===== src/rtl/r8_booth_seq_mult_if.sv =====
// r8_booth_seq_mult_if: operand and product valid/ready channels of the sequential Booth multiplier
interface r8_booth_seq_mult_if #(parameter int N = 8);
   logic           in_valid;
   logic           in_ready;
   logic [N-1:0]   a;
   logic [N-1:0]   b;
   logic           out_valid;
   logic           out_ready;
   logic [2*N-1:0] p;
   modport master (output in_valid, a, b, out_ready, input in_ready, out_valid, p);
   modport slave  (input in_valid, a, b, out_ready, output in_ready, out_valid, p);
endinterface


===== src/rtl/r8_booth_seq_mult.sv =====
// r8_booth_seq_mult: sequential radix-8 Booth multiplier, one digit per clock, shared selector and accumulator
module r8_booth_seq_mult #(
   parameter int N      = 8,
   parameter bit SIGNED = 1
) (
   input  logic                clk,
   input  logic                rst,
   r8_booth_seq_mult_if.slave  s_if,
   output logic                busy_o,
   output logic [4:0]          digit_code_o
);
   localparam int E  = SIGNED ? N : N + 1;
   localparam int D  = (E + 2) / 3;
   localparam int BW = 3 * D;
   localparam int AW = 2 * N + 3;
   localparam int CW = $clog2(D + 1);
   typedef enum logic [1:0] {IDLE, PRE, RUN, DONE} state_e;
   state_e          state_q;
   logic [E-1:0]    x_q;
   logic [E+1:0]    x3_q;
   logic [BW:0]     y_q;
   logic [AW-1:0]   acc_q, acc_d;
   logic [CW-1:0]   cnt_q;
   logic [E-1:0]    a_ext;
   logic [BW-1:0]   b_ext;
   logic [3:0]      y;
   logic [4:0]      code;
   logic signed [AW-1:0] x1_w, x3_w, mag_w, pp_w;
   logic            accept;
   assign a_ext  = SIGNED ? E'($signed(s_if.a)) : E'(s_if.a);
   assign b_ext  = SIGNED ? BW'($signed(s_if.b)) : BW'(s_if.b);
   assign accept = s_if.in_valid & s_if.in_ready;
   // y_q is shifted three places per digit, so the current window always sits in the low four bits
   assign y     = y_q[3:0];
   assign code  = {y[3],
                   ~(y[0] ^ y[1]) & ~(y[1] ^ y[2]) & (y[2] ^ y[3]),
                   (y[0] ^ y[1]) & (y[2] ^ y[3]),
                   ~(y[0] ^ y[1]) & (y[1] ^ y[2]),
                   (y[0] ^ y[1]) & ~(y[2] ^ y[3])};
   assign x1_w  = AW'($signed(x_q));
   assign x3_w  = AW'($signed(x3_q));
   assign mag_w = code[0] ? x1_w : code[1] ? x1_w <<< 1 : code[2] ? x3_w : code[3] ? x1_w <<< 2 : '0;
   assign pp_w  = code[4] ? -mag_w : mag_w;
   assign acc_d = acc_q + ($unsigned(pp_w) << (3 * cnt_q));
   assign s_if.in_ready  = (state_q == IDLE) | ((state_q == DONE) & s_if.out_ready);
   assign s_if.out_valid = state_q == DONE;
   assign s_if.p         = acc_q[2*N-1:0];
   assign busy_o         = (state_q == PRE) | (state_q == RUN);
   assign digit_code_o   = (state_q == RUN) ? code : 5'd0;
   always_ff @(posedge clk or posedge rst) begin
      if (rst) begin
         state_q <= IDLE;
         x_q     <= '0;
         x3_q    <= '0;
         y_q     <= '0;
         acc_q   <= '0;
         cnt_q   <= '0;
      end else begin
         if (accept) begin
            x_q     <= a_ext;
            y_q     <= {b_ext, 1'b0};
            state_q <= PRE;
         end else if (state_q == DONE && s_if.out_ready) begin
            state_q <= IDLE;
         end
         if (state_q == PRE) begin
            x3_q    <= {x_q[E-1], x_q[E-1], x_q} + {x_q[E-1], x_q, 1'b0};
            cnt_q   <= '0;
            acc_q   <= '0;
            state_q <= RUN;
         end
         if (state_q == RUN) begin
            acc_q   <= acc_d;
            y_q     <= y_q >> 3;
            cnt_q   <= cnt_q + 1'b1;
            state_q <= (cnt_q == CW'(D - 1)) ? DONE : RUN;
         end
      end
   end
endmodule

===== src/flat_wrapper.sv =====
// flat-port wrapper written by rule: the top's interface ports become plain ports
module r8_booth_seq_mult_flat 
#(
   parameter int N      = 8,
   parameter bit SIGNED = 1
)
  (clk, rst, busy_o, digit_code_o, s_if_in_valid, s_if_a, s_if_b, s_if_out_ready, s_if_in_ready, s_if_out_valid, s_if_p);
  r8_booth_seq_mult_if #(.N(N)) s_if_i ();
  input  logic clk;
  input  logic rst;
  output logic busy_o;
  output logic [4:0] digit_code_o;
  input wire logic [$bits(s_if_i.in_valid)-1:0] s_if_in_valid;
  input wire logic [$bits(s_if_i.a)-1:0] s_if_a;
  input wire logic [$bits(s_if_i.b)-1:0] s_if_b;
  input wire logic [$bits(s_if_i.out_ready)-1:0] s_if_out_ready;
  output wire logic [$bits(s_if_i.in_ready)-1:0] s_if_in_ready;
  output wire logic [$bits(s_if_i.out_valid)-1:0] s_if_out_valid;
  output wire logic [$bits(s_if_i.p)-1:0] s_if_p;
  assign s_if_i.in_valid = s_if_in_valid;
  assign s_if_i.a = s_if_a;
  assign s_if_i.b = s_if_b;
  assign s_if_i.out_ready = s_if_out_ready;
  assign s_if_in_ready = s_if_i.in_ready;
  assign s_if_out_valid = s_if_i.out_valid;
  assign s_if_p = s_if_i.p;
  r8_booth_seq_mult #(.N(N), .SIGNED(SIGNED)) u_core (.clk(clk), .rst(rst), .s_if(s_if_i), .busy_o(busy_o), .digit_code_o(digit_code_o));
endmodule

===== config.mk =====
export PLATFORM = asap7
export DESIGN_NAME = r8_booth_seq_mult_flat
export DESIGN_NICKNAME = d
export VERILOG_FILES = /design/src/rtl/r8_booth_seq_mult_if.sv /design/src/rtl/r8_booth_seq_mult.sv /design/src/flat_wrapper.sv
export SDC_FILE = /design/constraint.sdc
export NUM_CORES = 1
export LEC_CHECK = 0
export ABC_AREA = 1
export ABC_CLOCK_PERIOD_IN_PS = 2220
export BUFFER_PORTS_ARGS = -buffer_cell BUFx2_ASAP7_75t_R
export CORE_MARGIN = 2
export CORE_UTILIZATION = 45
export CORNER = WC
export DETAILED_ROUTE_END_ITERATION = 16
export PLACE_DENSITY = 0.63
export SYNTH_ARGS = -nofsm -noshare
export SYNTH_HDL_FRONTEND = slang
export SYNTH_SLANG_ARGS = --single-unit

===== constraint.sdc =====
# times in ps, capacitances in fF
create_clock -name clk -period 2220 [get_ports clk]
set_clock_uncertainty 20 [all_clocks]
set_input_delay 111 -clock clk [delete_from_list [all_inputs] [get_ports clk]]
set_output_delay 111 -clock clk [all_outputs]
set_load 3 [all_outputs]

### Word-level counts from Yosys, hierarchy flattened

Index checks and enable logic that the tools add are counted.

| word-level totals | value |
|---|---|
| register bits | 51 |
| input bits | 20 |
| logic and storage cells | 53 |

| cells by class | value |
|---|---|
| $add $sub $neg | 4 |
| multiply operators | 1 |
| eq/ne operators | 4 |
| shifts and indexed selects | 1 |
| multiplexer cells | 17 |
| bitwise operators | 15 |
| reductions and logical operators | 5 |

Operator list:

| kind | count |
|---|---|
| two-way mux 19 bit | 7 |
| two-way mux 10 bit | 2 |
| adder 19 bit | 1 |
| negation 19 bit | 1 |
| left shift 19 x 4 -> 19 bit | 1 |
| two-way mux 2 bit | 6 |
| adder 8 x 9 -> 10 bit | 1 |
| bitwise AND 1 bit | 7 |
| == test 2 bit, second input constant | 3 |
| two-way mux 5 bit | 1 |
| multiplier 2 x 2 -> 4 bit, first input constant | 1 |
| nonzero test 2 bit | 2 |
| nonzero test 4 bit | 1 |
| inverter 1 bit | 3 |
| bitwise XOR 1 bit | 3 |
| adder 2 x 1 -> 2 bit, second input constant | 1 |
| == test 2 x 1 -> 1 bit, second input constant | 1 |
| logical NOT 2 bit | 1 |
| OR 1 bit | 2 |
| logical AND 1 bit | 1 |
| two-way mux 1 bit | 1 |

### Logic depth before layout (Yosys ltp)

Gate-level depths: netlist of the first run.

| logic depth | value |
|---|---|
| depth in word-level cells | 13 |
| depth in mapped cells | 22 |

### Worst setup path after synthesis of the first run

No wires, ideal clock.

| path | value |
|---|---|
| path type | reg-to-reg |
| from | reg u_core.y_q[3] |
| to | reg u_core.acc_q[11] |
| setup time | 36.7 ps |
| data arrival time | 866.7 ps |
| data required time | 2,163.3 ps |
| setup slack | 1,296.6 ps |
| cell stages (with the launch flop) | 21 |
| clock period less this slack | 923.4 ps |
| cells stage by stage | DFFASRHQNx1 BUFx6f XOR2x2 NAND2x2 OAI22x1 INVx2 NAND2x1 NOR2x1 NOR2x1 XOR2x2 AND2x2 OR3x1 FAx1 INVx1 MAJx2 OR3x1 NOR3x1 NOR2x1 OAI21x1 OAI21x1 OAI21x1 |

| on the way | value |
|---|---|
| cells in the longest elaborated chain, start to end | 11 |
| elaborated cells between the ends (all ways) | 14 |
| those cells by class | add/sub: 2; shift: 1; mux: 6; bitwise: 5 |

Ends and longest elaborated chain:

| what | RTL line | RTL |
|---|---|---|
| start: declaration | r8_booth_seq_mult.sv:21 | `logic [BW:0] y_q;` |
| start signal: assignment | r8_booth_seq_mult.sv:61 | `y_q <= {b_ext, 1'b0};` |
| start signal: assignment | r8_booth_seq_mult.sv:74 | `y_q <= y_q >> 3;` |
| bitwise XOR 1 bit | r8_booth_seq_mult.sv:36, r8_booth_seq_mult.sv:37, r8_booth_seq_mult.sv:39 |  |
| bitwise AND 1 bit | r8_booth_seq_mult.sv:36 | `~(y[0] ^ y[1]) & ~(y[1] ^ y[2]) & (y[2] ^ y[3]),` |
| two-way mux 19 bit (4 in a row) | r8_booth_seq_mult.sv:42 | `assign mag_w = code[0] ? x1_w : code[1] ? x1_w <<< 1 : code[2] ? x3_w : code[3] ? x1_w <<< 2 : '0;` |
| negation 19 bit | r8_booth_seq_mult.sv:43 | `assign pp_w = code[4] ? -mag_w : mag_w;` |
| two-way mux 19 bit * | r8_booth_seq_mult.sv:43 |  |
| left shift 19 x 4 -> 19 bit * | r8_booth_seq_mult.sv:44 | `assign acc_d = acc_q + ($unsigned(pp_w) << (3 * cnt_q));` |
| adder 19 bit * | r8_booth_seq_mult.sv:44 |  |
| two-way mux 19 bit * | r8_booth_seq_mult.sv:72 | `if (state_q == RUN) begin` |
| end signal: assignment | r8_booth_seq_mult.sv:56 | `acc_q <= '0;` |
| end signal: assignment | r8_booth_seq_mult.sv:69 | `acc_q <= '0;` |
| end signal: assignment | r8_booth_seq_mult.sv:73 | `acc_q <= acc_d;` |
| end: declaration | r8_booth_seq_mult.sv:22 | `logic [AW-1:0] acc_q, acc_d;` |

Every way passes the cells marked *; elsewhere a longest branch is shown, timed or not.
A chain may end at the register's enable or synchronous reset.

### Worst setup path after layout of the first run

Ends and elaborated chain as after synthesis.

==> summary.txt, run 1 <==
========================================================================================
Overall die height ........................................................      16.8 um
Root Driver ............................................................... BUFx4_ASAP7_75t_R
Average vias per placed instance ..........................................         6.86
Launching element type of the critical path ...............................    flip-flop
FF-to-FF End .............................................................. u_core.acc_q[11]
Synthesized area per cell .................................................    0.124 um2
Nets@finish ...............................................................          691
Worst hold slack across all endpoints .....................................      20.7 ps
Die width .................................................................      16.8 um
Launch instance of the worst register-to-register path .................... u_core.y_q[3]
Family with the most delay on the worst path .............................. simple AND/OR/NAND/NOR gates
Sum of M4 wire segment lengths after detailed routing .....................       133 um
Clock-pin slew of the registers on the worst-case setup and hold paths ....        44 ps
Max-cap violation count ...................................................            0
Gp weighted congestion ....................................................        0.582
Placeable core region .....................................................      158 um2
Synthesis-to-layout area growth ...........................................        9.08%
Number of warnings printed during yosys synthesis .........................            1
Antenna cell count ........................................................            0
Leftover overflow at the end of global routing ............................            0
H-Tree Depth ..............................................................            2
Netlist area before placement .............................................     73.5 um2
TritonRoute pass-1 iters ..................................................            3
Share of the synthesized area in the top cell type ........................        24.2%
Port buffer count .........................................................           43
Routed wirelength normalized by instance count ............................      2.01 um
Post-detailed-routing wire length .........................................      1530 um
Classification of the worst-slack hold path ...............................     in2async
Number of buffers on the longest clock path ...............................            2
Area of the die ...........................................................      282 um2
Total I/O pin count .......................................................           44
Starting Density ..........................................................        46.7%
TNS Setup .................................................................         0 ps
Maximum fanout along the worst path .......................................           18
Result of the run ......................................................... finished clean
Maximum clock frequency ...................................................      926 MHz
Pin count of the biggest net entering global routing ......................           34
First-pass GRT wire length ................................................      2470 um
TritonCTS clock tree ......................................................         done
Gr usage total ............................................................        6.68%
Number of global-route vias before repair .................................         4756
Minimum period implied by the final worst setup slack .....................      1080 ps
Max incr delay on CP ......................................................       153 ps
Most frequent standard cell in the layout excluding fill and tap cells .... INVx1_ASAP7_75t_R
Combined buffer and inverter count along the critical path ................            2
Ratio of cells with drive above 1 in the final layout .....................        20.0%
Sequential area share after synthesis .....................................        24.2%
Post-route antenna net violation count ....................................            0
Share of the cycle needed by the critical path after routing ..............        48.6%
Number of core rows .......................................................           46
Hold_buf cts ..............................................................            0
Crit path required time ...................................................      2261 ps
Initial DRC count .........................................................          156
Resized Gates After CTS ...................................................            0
Routed M2 length ..........................................................       640 um
Biggest area contributors in the synthesized netlist ...................... DFFASRHQNx1_ASAP7_75t_R (24%), NAND3x1_ASAP7_75t_R (9.8%), NOR2x1_ASAP7_75t_R (9.4%)
RSZ-0062 raised after global routing ......................................           no
Cell count after synthesis ................................................          594
Post-synth top area cell .................................................. DFFASRHQNx1_ASAP7_75t_R
Max-slew headroom .........................................................        14.9%
R2R setup slack ...........................................................      1140 ps
Number of clock sinks .....................................................           47
FF+latch count, synth .....................................................           47
Arrival time at the worst endpoint ........................................      1121 ps
Netlist cell types ........................................................           35
Worst setup EP type .......................................................    flip-flop
Total half-perimeter wirelength after legalization and detailed placement .      1240 um
Final count of negative-setup-slack endpoints .............................            0
M3 wire length ............................................................       718 um
Post-route DRC ............................................................            0
Setup CP Type .............................................................      reg2reg
Transition time of the tightest slew-check pin ............................       272 ps
Most frequent cells in the layout ......................................... INVx1_ASAP7_75t_R (84), NOR2x1_ASAP7_75t_R (79), NAND2x1_ASAP7_75t_R (54)
R2r worst-path depth ......................................................           19
Clk Latency, worst-skew pair ..............................................        87 ps
Critical Path Slowest Stage Cell .......................................... DFFASRHQNx1_ASAP7_75t_R
Ordered cell list for the critical path ................................... XOR2x2 > NAND2x2 > OAI22x1 > INVx2 > NAND2x1 > NOR2x1 > NOR2x1 > XOR2x2 > AND2x2 > OR3x1 > FAx1 > INVx1 > MAJx2 > OR3x1 > NOR3x1 > NOR2x1 > OAI21x1 > OAI21x1 > OAI21x1
Hold Fails Final Rpt ......................................................            0
Number of buffers inserted to repair setup after CTS ......................            0
Number of stages on the worst setup path ..................................           19
Overall via count from detail_route .......................................         5221
Final slew viol count .....................................................            0
Clock buffers created by TritonCTS ........................................            5
========================================================================================
state kept, by name, summed over array words and instances (netlist names):
| register | cells |
|---|---|
| u_core.cnt_q | 2 |
| u_core.state_q | 2 |
| u_core.acc_q | 16 |
| u_core.x_q | 8 |
| u_core.y_q | 9 |
| u_core.x3_q | 10 |
cells in the mapped netlist, drive strengths merged:
master     instances
TIEHI              1
FA                 3
NOR2              84
AND2              22
XOR2              26
OA211              1
OR4                1
AOI211             1
OR3                7
AO22               6
NAND3             45
AO32               8
AOI21             41
OAI21             43
DFFASRHQN         47
AOI22              1
OA21               3
OAI22              6
NAND2             60
AND3              11
AO21              29
NOR3              16
BUF               26
AO221              5
MAJ                4
XNOR2              7
INV               90
layout make-up:
| cell class | instances | area, um2 |
|---|---|---|
| fillers | 859 | 77.4 |
| multi-input cells | 430 | 49.5 |
| flip-flops and latches | 47 | 17.8 |
| inverters | 90 | 4.04 |
| repair buffers | 47 | 3.43 |
| well taps | 92 | 2.68 |
| tie cells | 47 | 2.06 |
| clock buffers | 6 | 0.583 |
| clock inverters | 2 | 0.146 |
kinds of logic after synthesis:
logic type,share of synthesized area [%]
other,0.0595
flip-flops,24.2
AND/OR/NAND/NOR,36.2
XOR/XNOR,7.22
AO/OA/AOI/OAI,22.3
buffers and inverters,8.45
adder cells (fa/ha/maj),1.55
how the worst max path moves through the flow:
stage                       end          start
6_report       u_core.acc_q[11]  u_core.y_q[3]
5_1_grt        u_core.acc_q[11]  u_core.y_q[3]
2_1_floorplan  u_core.acc_q[11]  u_core.y_q[3]
3_5_place_dp   u_core.acc_q[11]  u_core.y_q[3]
4_1_cts        u_core.acc_q[11]  u_core.y_q[3]
3_3_place_gp   u_core.acc_q[11]  u_core.y_q[3]
per-stage QoR:
stage	worst slack, ps	std cells	util (%)	instance area [um2]
6_report	1140	761	50.9	80.2
5_1_grt	1100	761	50.9	80.2
4_1_cts	1140	761	50.9	80.2
3_5_place_dp	1144	753	50.4	79.5
3_3_place_gp	1162	753	50.4	79.5
2_1_floorplan	1297	640	-	75.6
layer usage:
metal / vias to the layer above / global-route usage, % / part of all wire, %
M6: 0 / 0 / 0
M3: 231 / 12.6 / 47
M1: 2027 / - / -
M7: - / 0 / 0
M5: 0 / 1.44 / 2.2
M2: 2933 / 16.4 / 42
M4: 30 / 1.91 / 8.7
Power of run 1 is not shown: default switching activity piles up to over one toggle a cycle in this logic, so the estimate is an artifact.
==> run 2: changes to the inputs <==
--- a/config.mk
+++ b/config.mk
@@ -6,13 +6,13 @@
 export NUM_CORES = 1
 export LEC_CHECK = 0
 export ABC_AREA = 1
-export ABC_CLOCK_PERIOD_IN_PS = 2220
+export ABC_CLOCK_PERIOD_IN_PS = 975
 export BUFFER_PORTS_ARGS = -buffer_cell BUFx2_ASAP7_75t_R
 export CORE_MARGIN = 2
 export CORE_UTILIZATION = 45
 export CORNER = WC
 export DETAILED_ROUTE_END_ITERATION = 16
-export PLACE_DENSITY = 0.63
+export PLACE_DENSITY = 0.65
 export SYNTH_ARGS = -nofsm -noshare
 export SYNTH_HDL_FRONTEND = slang
 export SYNTH_SLANG_ARGS = --single-unit
==> constraint.sdc (replaced) <==
# times in ps, capacitances in fF
create_clock -name clk -period 975 [get_ports clk]
set_clock_uncertainty 20 [all_clocks]
set_input_delay 48.75 -clock clk [delete_from_list [all_inputs] [get_ports clk]]
set_output_delay 48.75 -clock clk [all_outputs]
set_load 3 [all_outputs]
==> run 2 against run 1 <==
Against the previous run: setup slack got worse by 1100 ps; utilization increased by 2.3 points; non-clock buffer count grew 46; flip-flop and latch count unchanged; wire length is 1.6% higher; die area unchanged; first-iteration DRC count shrank 35%; clock-buffer cell count rose by 1; maximum frequency is 15% higher; global-route usage grew 0.10 points; final cell count is 5.9% higher; register-to-register slack got worse by 1100 ps.
==> summary.txt, run 2 (same netlist as run 1, synthesis figures left out) <==
========================================================================================
Clock buffers created by TritonCTS ........................................            5   unchanged
Critical Path Slowest Stage Cell .......................................... DFFASRHQNx1_ASAP7_75t_R
RSZ-0062 raised after global routing ......................................           no
Overall via count from detail_route .......................................         5407   +3.6%
M3 wire length ............................................................       777 um   +8.2%
Ordered cell list for the critical path ................................... XOR2x2 > BUFx3 > NAND3x1 > NAND3x1 > NOR2x1 > NOR2x1 > XOR2x2 > AND2x2 > OR3x1 > FAx1 > INVx1 > MAJx2 > OR3x1 > NOR3x1 > NOR2x1 > OAI21x1 > OAI21x1 > OAI21x1
Area of the die ...........................................................      282 um2   unchanged
Average vias per placed instance ..........................................         6.71   -2.2%
Launch point of the critical path ......................................... u_core.y_q[2]
Gp weighted congestion ....................................................        0.587   +0.84%
Share of the cycle needed by the critical path after routing ..............        96.4%   +48 points
Initial DRC count .........................................................          101   -35%
Setup CP Type .............................................................      reg2reg
Register name with the most flops ......................................... u_core.acc_q
Maximum clock frequency ...................................................     1060 MHz   +15%
Most frequent cells in the layout ......................................... BUFx2_ASAP7_75t_R (91), INVx1_ASAP7_75t_R (84), NOR2x1_ASAP7_75t_R (79)
TritonCTS clock tree ......................................................         done
Clk Latency, worst-skew pair ..............................................        87 ps   about the same
Classification of the worst-slack hold path ...............................       in2reg
Largest registers ......................................................... u_core.acc_q: 16 flops, u_core.x3_q: 10 flops, u_core.y_q: 9 flops
TNS Setup .................................................................         0 ps   unchanged
Synthesis-to-layout area growth ...........................................        13.9%
Nets@finish ...............................................................          737   +6.7%
Most frequent standard cell in the layout excluding fill and tap cells .... BUFx2_ASAP7_75t_R
Max-slew headroom .........................................................        34.8%   +20 points
Number of core rows .......................................................           46   unchanged
Port buffer count .........................................................           43   unchanged
Antenna cell count ........................................................            0   unchanged
Post-route DRC ............................................................            0   unchanged
Total half-perimeter wirelength after legalization and detailed placement .      1250 um   +0.55%
Arrival time at the worst endpoint ........................................       980 ps   -140 ps
Maximum fanout along the worst path .......................................           15   -3
Gr usage total ............................................................        6.78%   +0.10 points
Minimum period implied by the final worst setup slack .....................       940 ps   -140 ps
Worst hold path startpoint ................................................    s_if_b[0]
Sum of M4 wire segment lengths after detailed routing .....................       148 um   +11%
TritonRoute pass-1 iters ..................................................            4   +1
Root Driver ............................................................... BUFx4_ASAP7_75t_R
Post-detailed-routing wire length .........................................      1550 um   +1.6%
Combined buffer and inverter count along the critical path ................            2   unchanged
Number of buffers inserted to repair setup after CTS ......................            0   unchanged
Routed M2 length ..........................................................       603 um   -5.8%
Crit path required time ...................................................      1016 ps   -1245 ps
Worst hold slack across all endpoints .....................................      4.18 ps   -16.5 ps
Clock-pin slew of the registers on the worst-case setup and hold paths ....        36 ps   -8 ps
Launching element type of the critical path ...............................    flip-flop
Ratio of cells with drive above 1 in the final layout .....................        25.1%   +5.0 points
Number of buffers on the longest clock path ...............................            2   unchanged
Final slew viol count .....................................................            0   unchanged
Starting Density ..........................................................        46.7%   unchanged
Number of global-route vias before repair .................................         5106   +7.4%
Overall die height ........................................................      16.8 um   unchanged
Number of clock sinks .....................................................           47   unchanged
Die width .................................................................      16.8 um   unchanged
Hold Fails Final Rpt ......................................................            0   unchanged
H-Tree Depth ..............................................................            2   unchanged
Post-route antenna net violation count ....................................            0   unchanged
Placeable core region .....................................................      158 um2   unchanged
Total I/O pin count .......................................................           44   unchanged
Leftover overflow at the end of global routing ............................            0   unchanged
Max FFs per register ......................................................           16   unchanged
Transition time of the tightest slew-check pin ............................       209 ps   -63.5 ps
First-pass GRT wire length ................................................      2510 um   +1.8%
Pin count of the biggest net entering global routing ......................           29   -15%
Max incr delay on CP ......................................................       126 ps   -27 ps
Result of the run ......................................................... finished clean
Area after DPL ............................................................     80.7 um2   +1.5%
Worst setup EP type .......................................................    flip-flop
Final count of negative-setup-slack endpoints .............................            0   unchanged
Family with the most delay on the worst path .............................. simple AND/OR/NAND/NOR gates
Routed wirelength normalized by instance count ............................      1.92 um   -4.1%
Max-cap violation count ...................................................            0   unchanged
Final design area excluding fillers .......................................     83.8 um2   +4.5%
Layout Utilization ........................................................        53.2%   +2.3 points
Launch instance of the worst register-to-register path .................... u_core.y_q[2]
========================================================================================
## run 2: changes by cell type in the layout (fill, tap and decap cells not counted)
cell | before | now
BUFx2_ASAP7_75t_R | 48 | 91
BUFx4f_ASAP7_75t_R | 0 | 1
BUFx10_ASAP7_75t_R | 0 | 1
INVx3_ASAP7_75t_R | 3 | 1
BUFx8_ASAP7_75t_R | 0 | 1
BUFx3_ASAP7_75t_R | 0 | 1
## run 2: routing by layer
layer | vias up | track usage, % | share of wire, %
M7 | - | 0 | 0
M6 | 0 | 0 | 0
M5 | 0 | 1.12 | 1.4
M4 | 30 | 2.16 | 9.5
M3 | 266 | 14.1 | 50
M2 | 2991 | 15.4 | 39
M1 | 2120 | - | -
## run 2: what timing repair did
action / CTS / global route
endpoints found under the hold margin: 34 / 1
resized for setup: 0 / 1
hold buffers: 29 / 1
endpoints found under the setup margin: 0 / 2
## run 2: area by class of cell
type | count | area, um2
multi-input combinational | 430 | 49.5
inverter | 90 | 4.04
timing repair buffer | 93 | 6.84
tie | 47 | 2.06
sequential | 47 | 17.8
fill | 835 | 73.8
clock buffer | 7 | 0.889
tap | 92 | 2.68
## run 2: worst paths after layout
check | slack (ps) | cells past startpoint | end
max reg2reg | 35 | 18 | u_core.acc_q[11]
min | 4 | 3 | u_core.y_q[1]
max | 35 | 18 | u_core.acc_q[11]
min in group asynchronous | 22 | 4 | u_core.acc_q[3]
min reg2reg | 63 | 1 | u_core.x3_q[3]
max in group asynchronous | 728 | 5 | u_core.x_q[7]
## run 2: through the flow
stage          worst slack (ps)  instances
3_5_place_dp               26.7        769
4_1_cts                    25.5        805
5_1_grt                   0.878        806
6_report                   35.2        806
3_3_place_gp               37.3        769
2_1_floorplan              51.6        640
## run 2: worst min-delay path: stages
cell and delay [ps]:
BUFx2_ASAP7_75t_R 23, AO32x1_ASAP7_75t_R 33, AO21x1_ASAP7_75t_R 30
Power of run 2 is left out for the same reason.
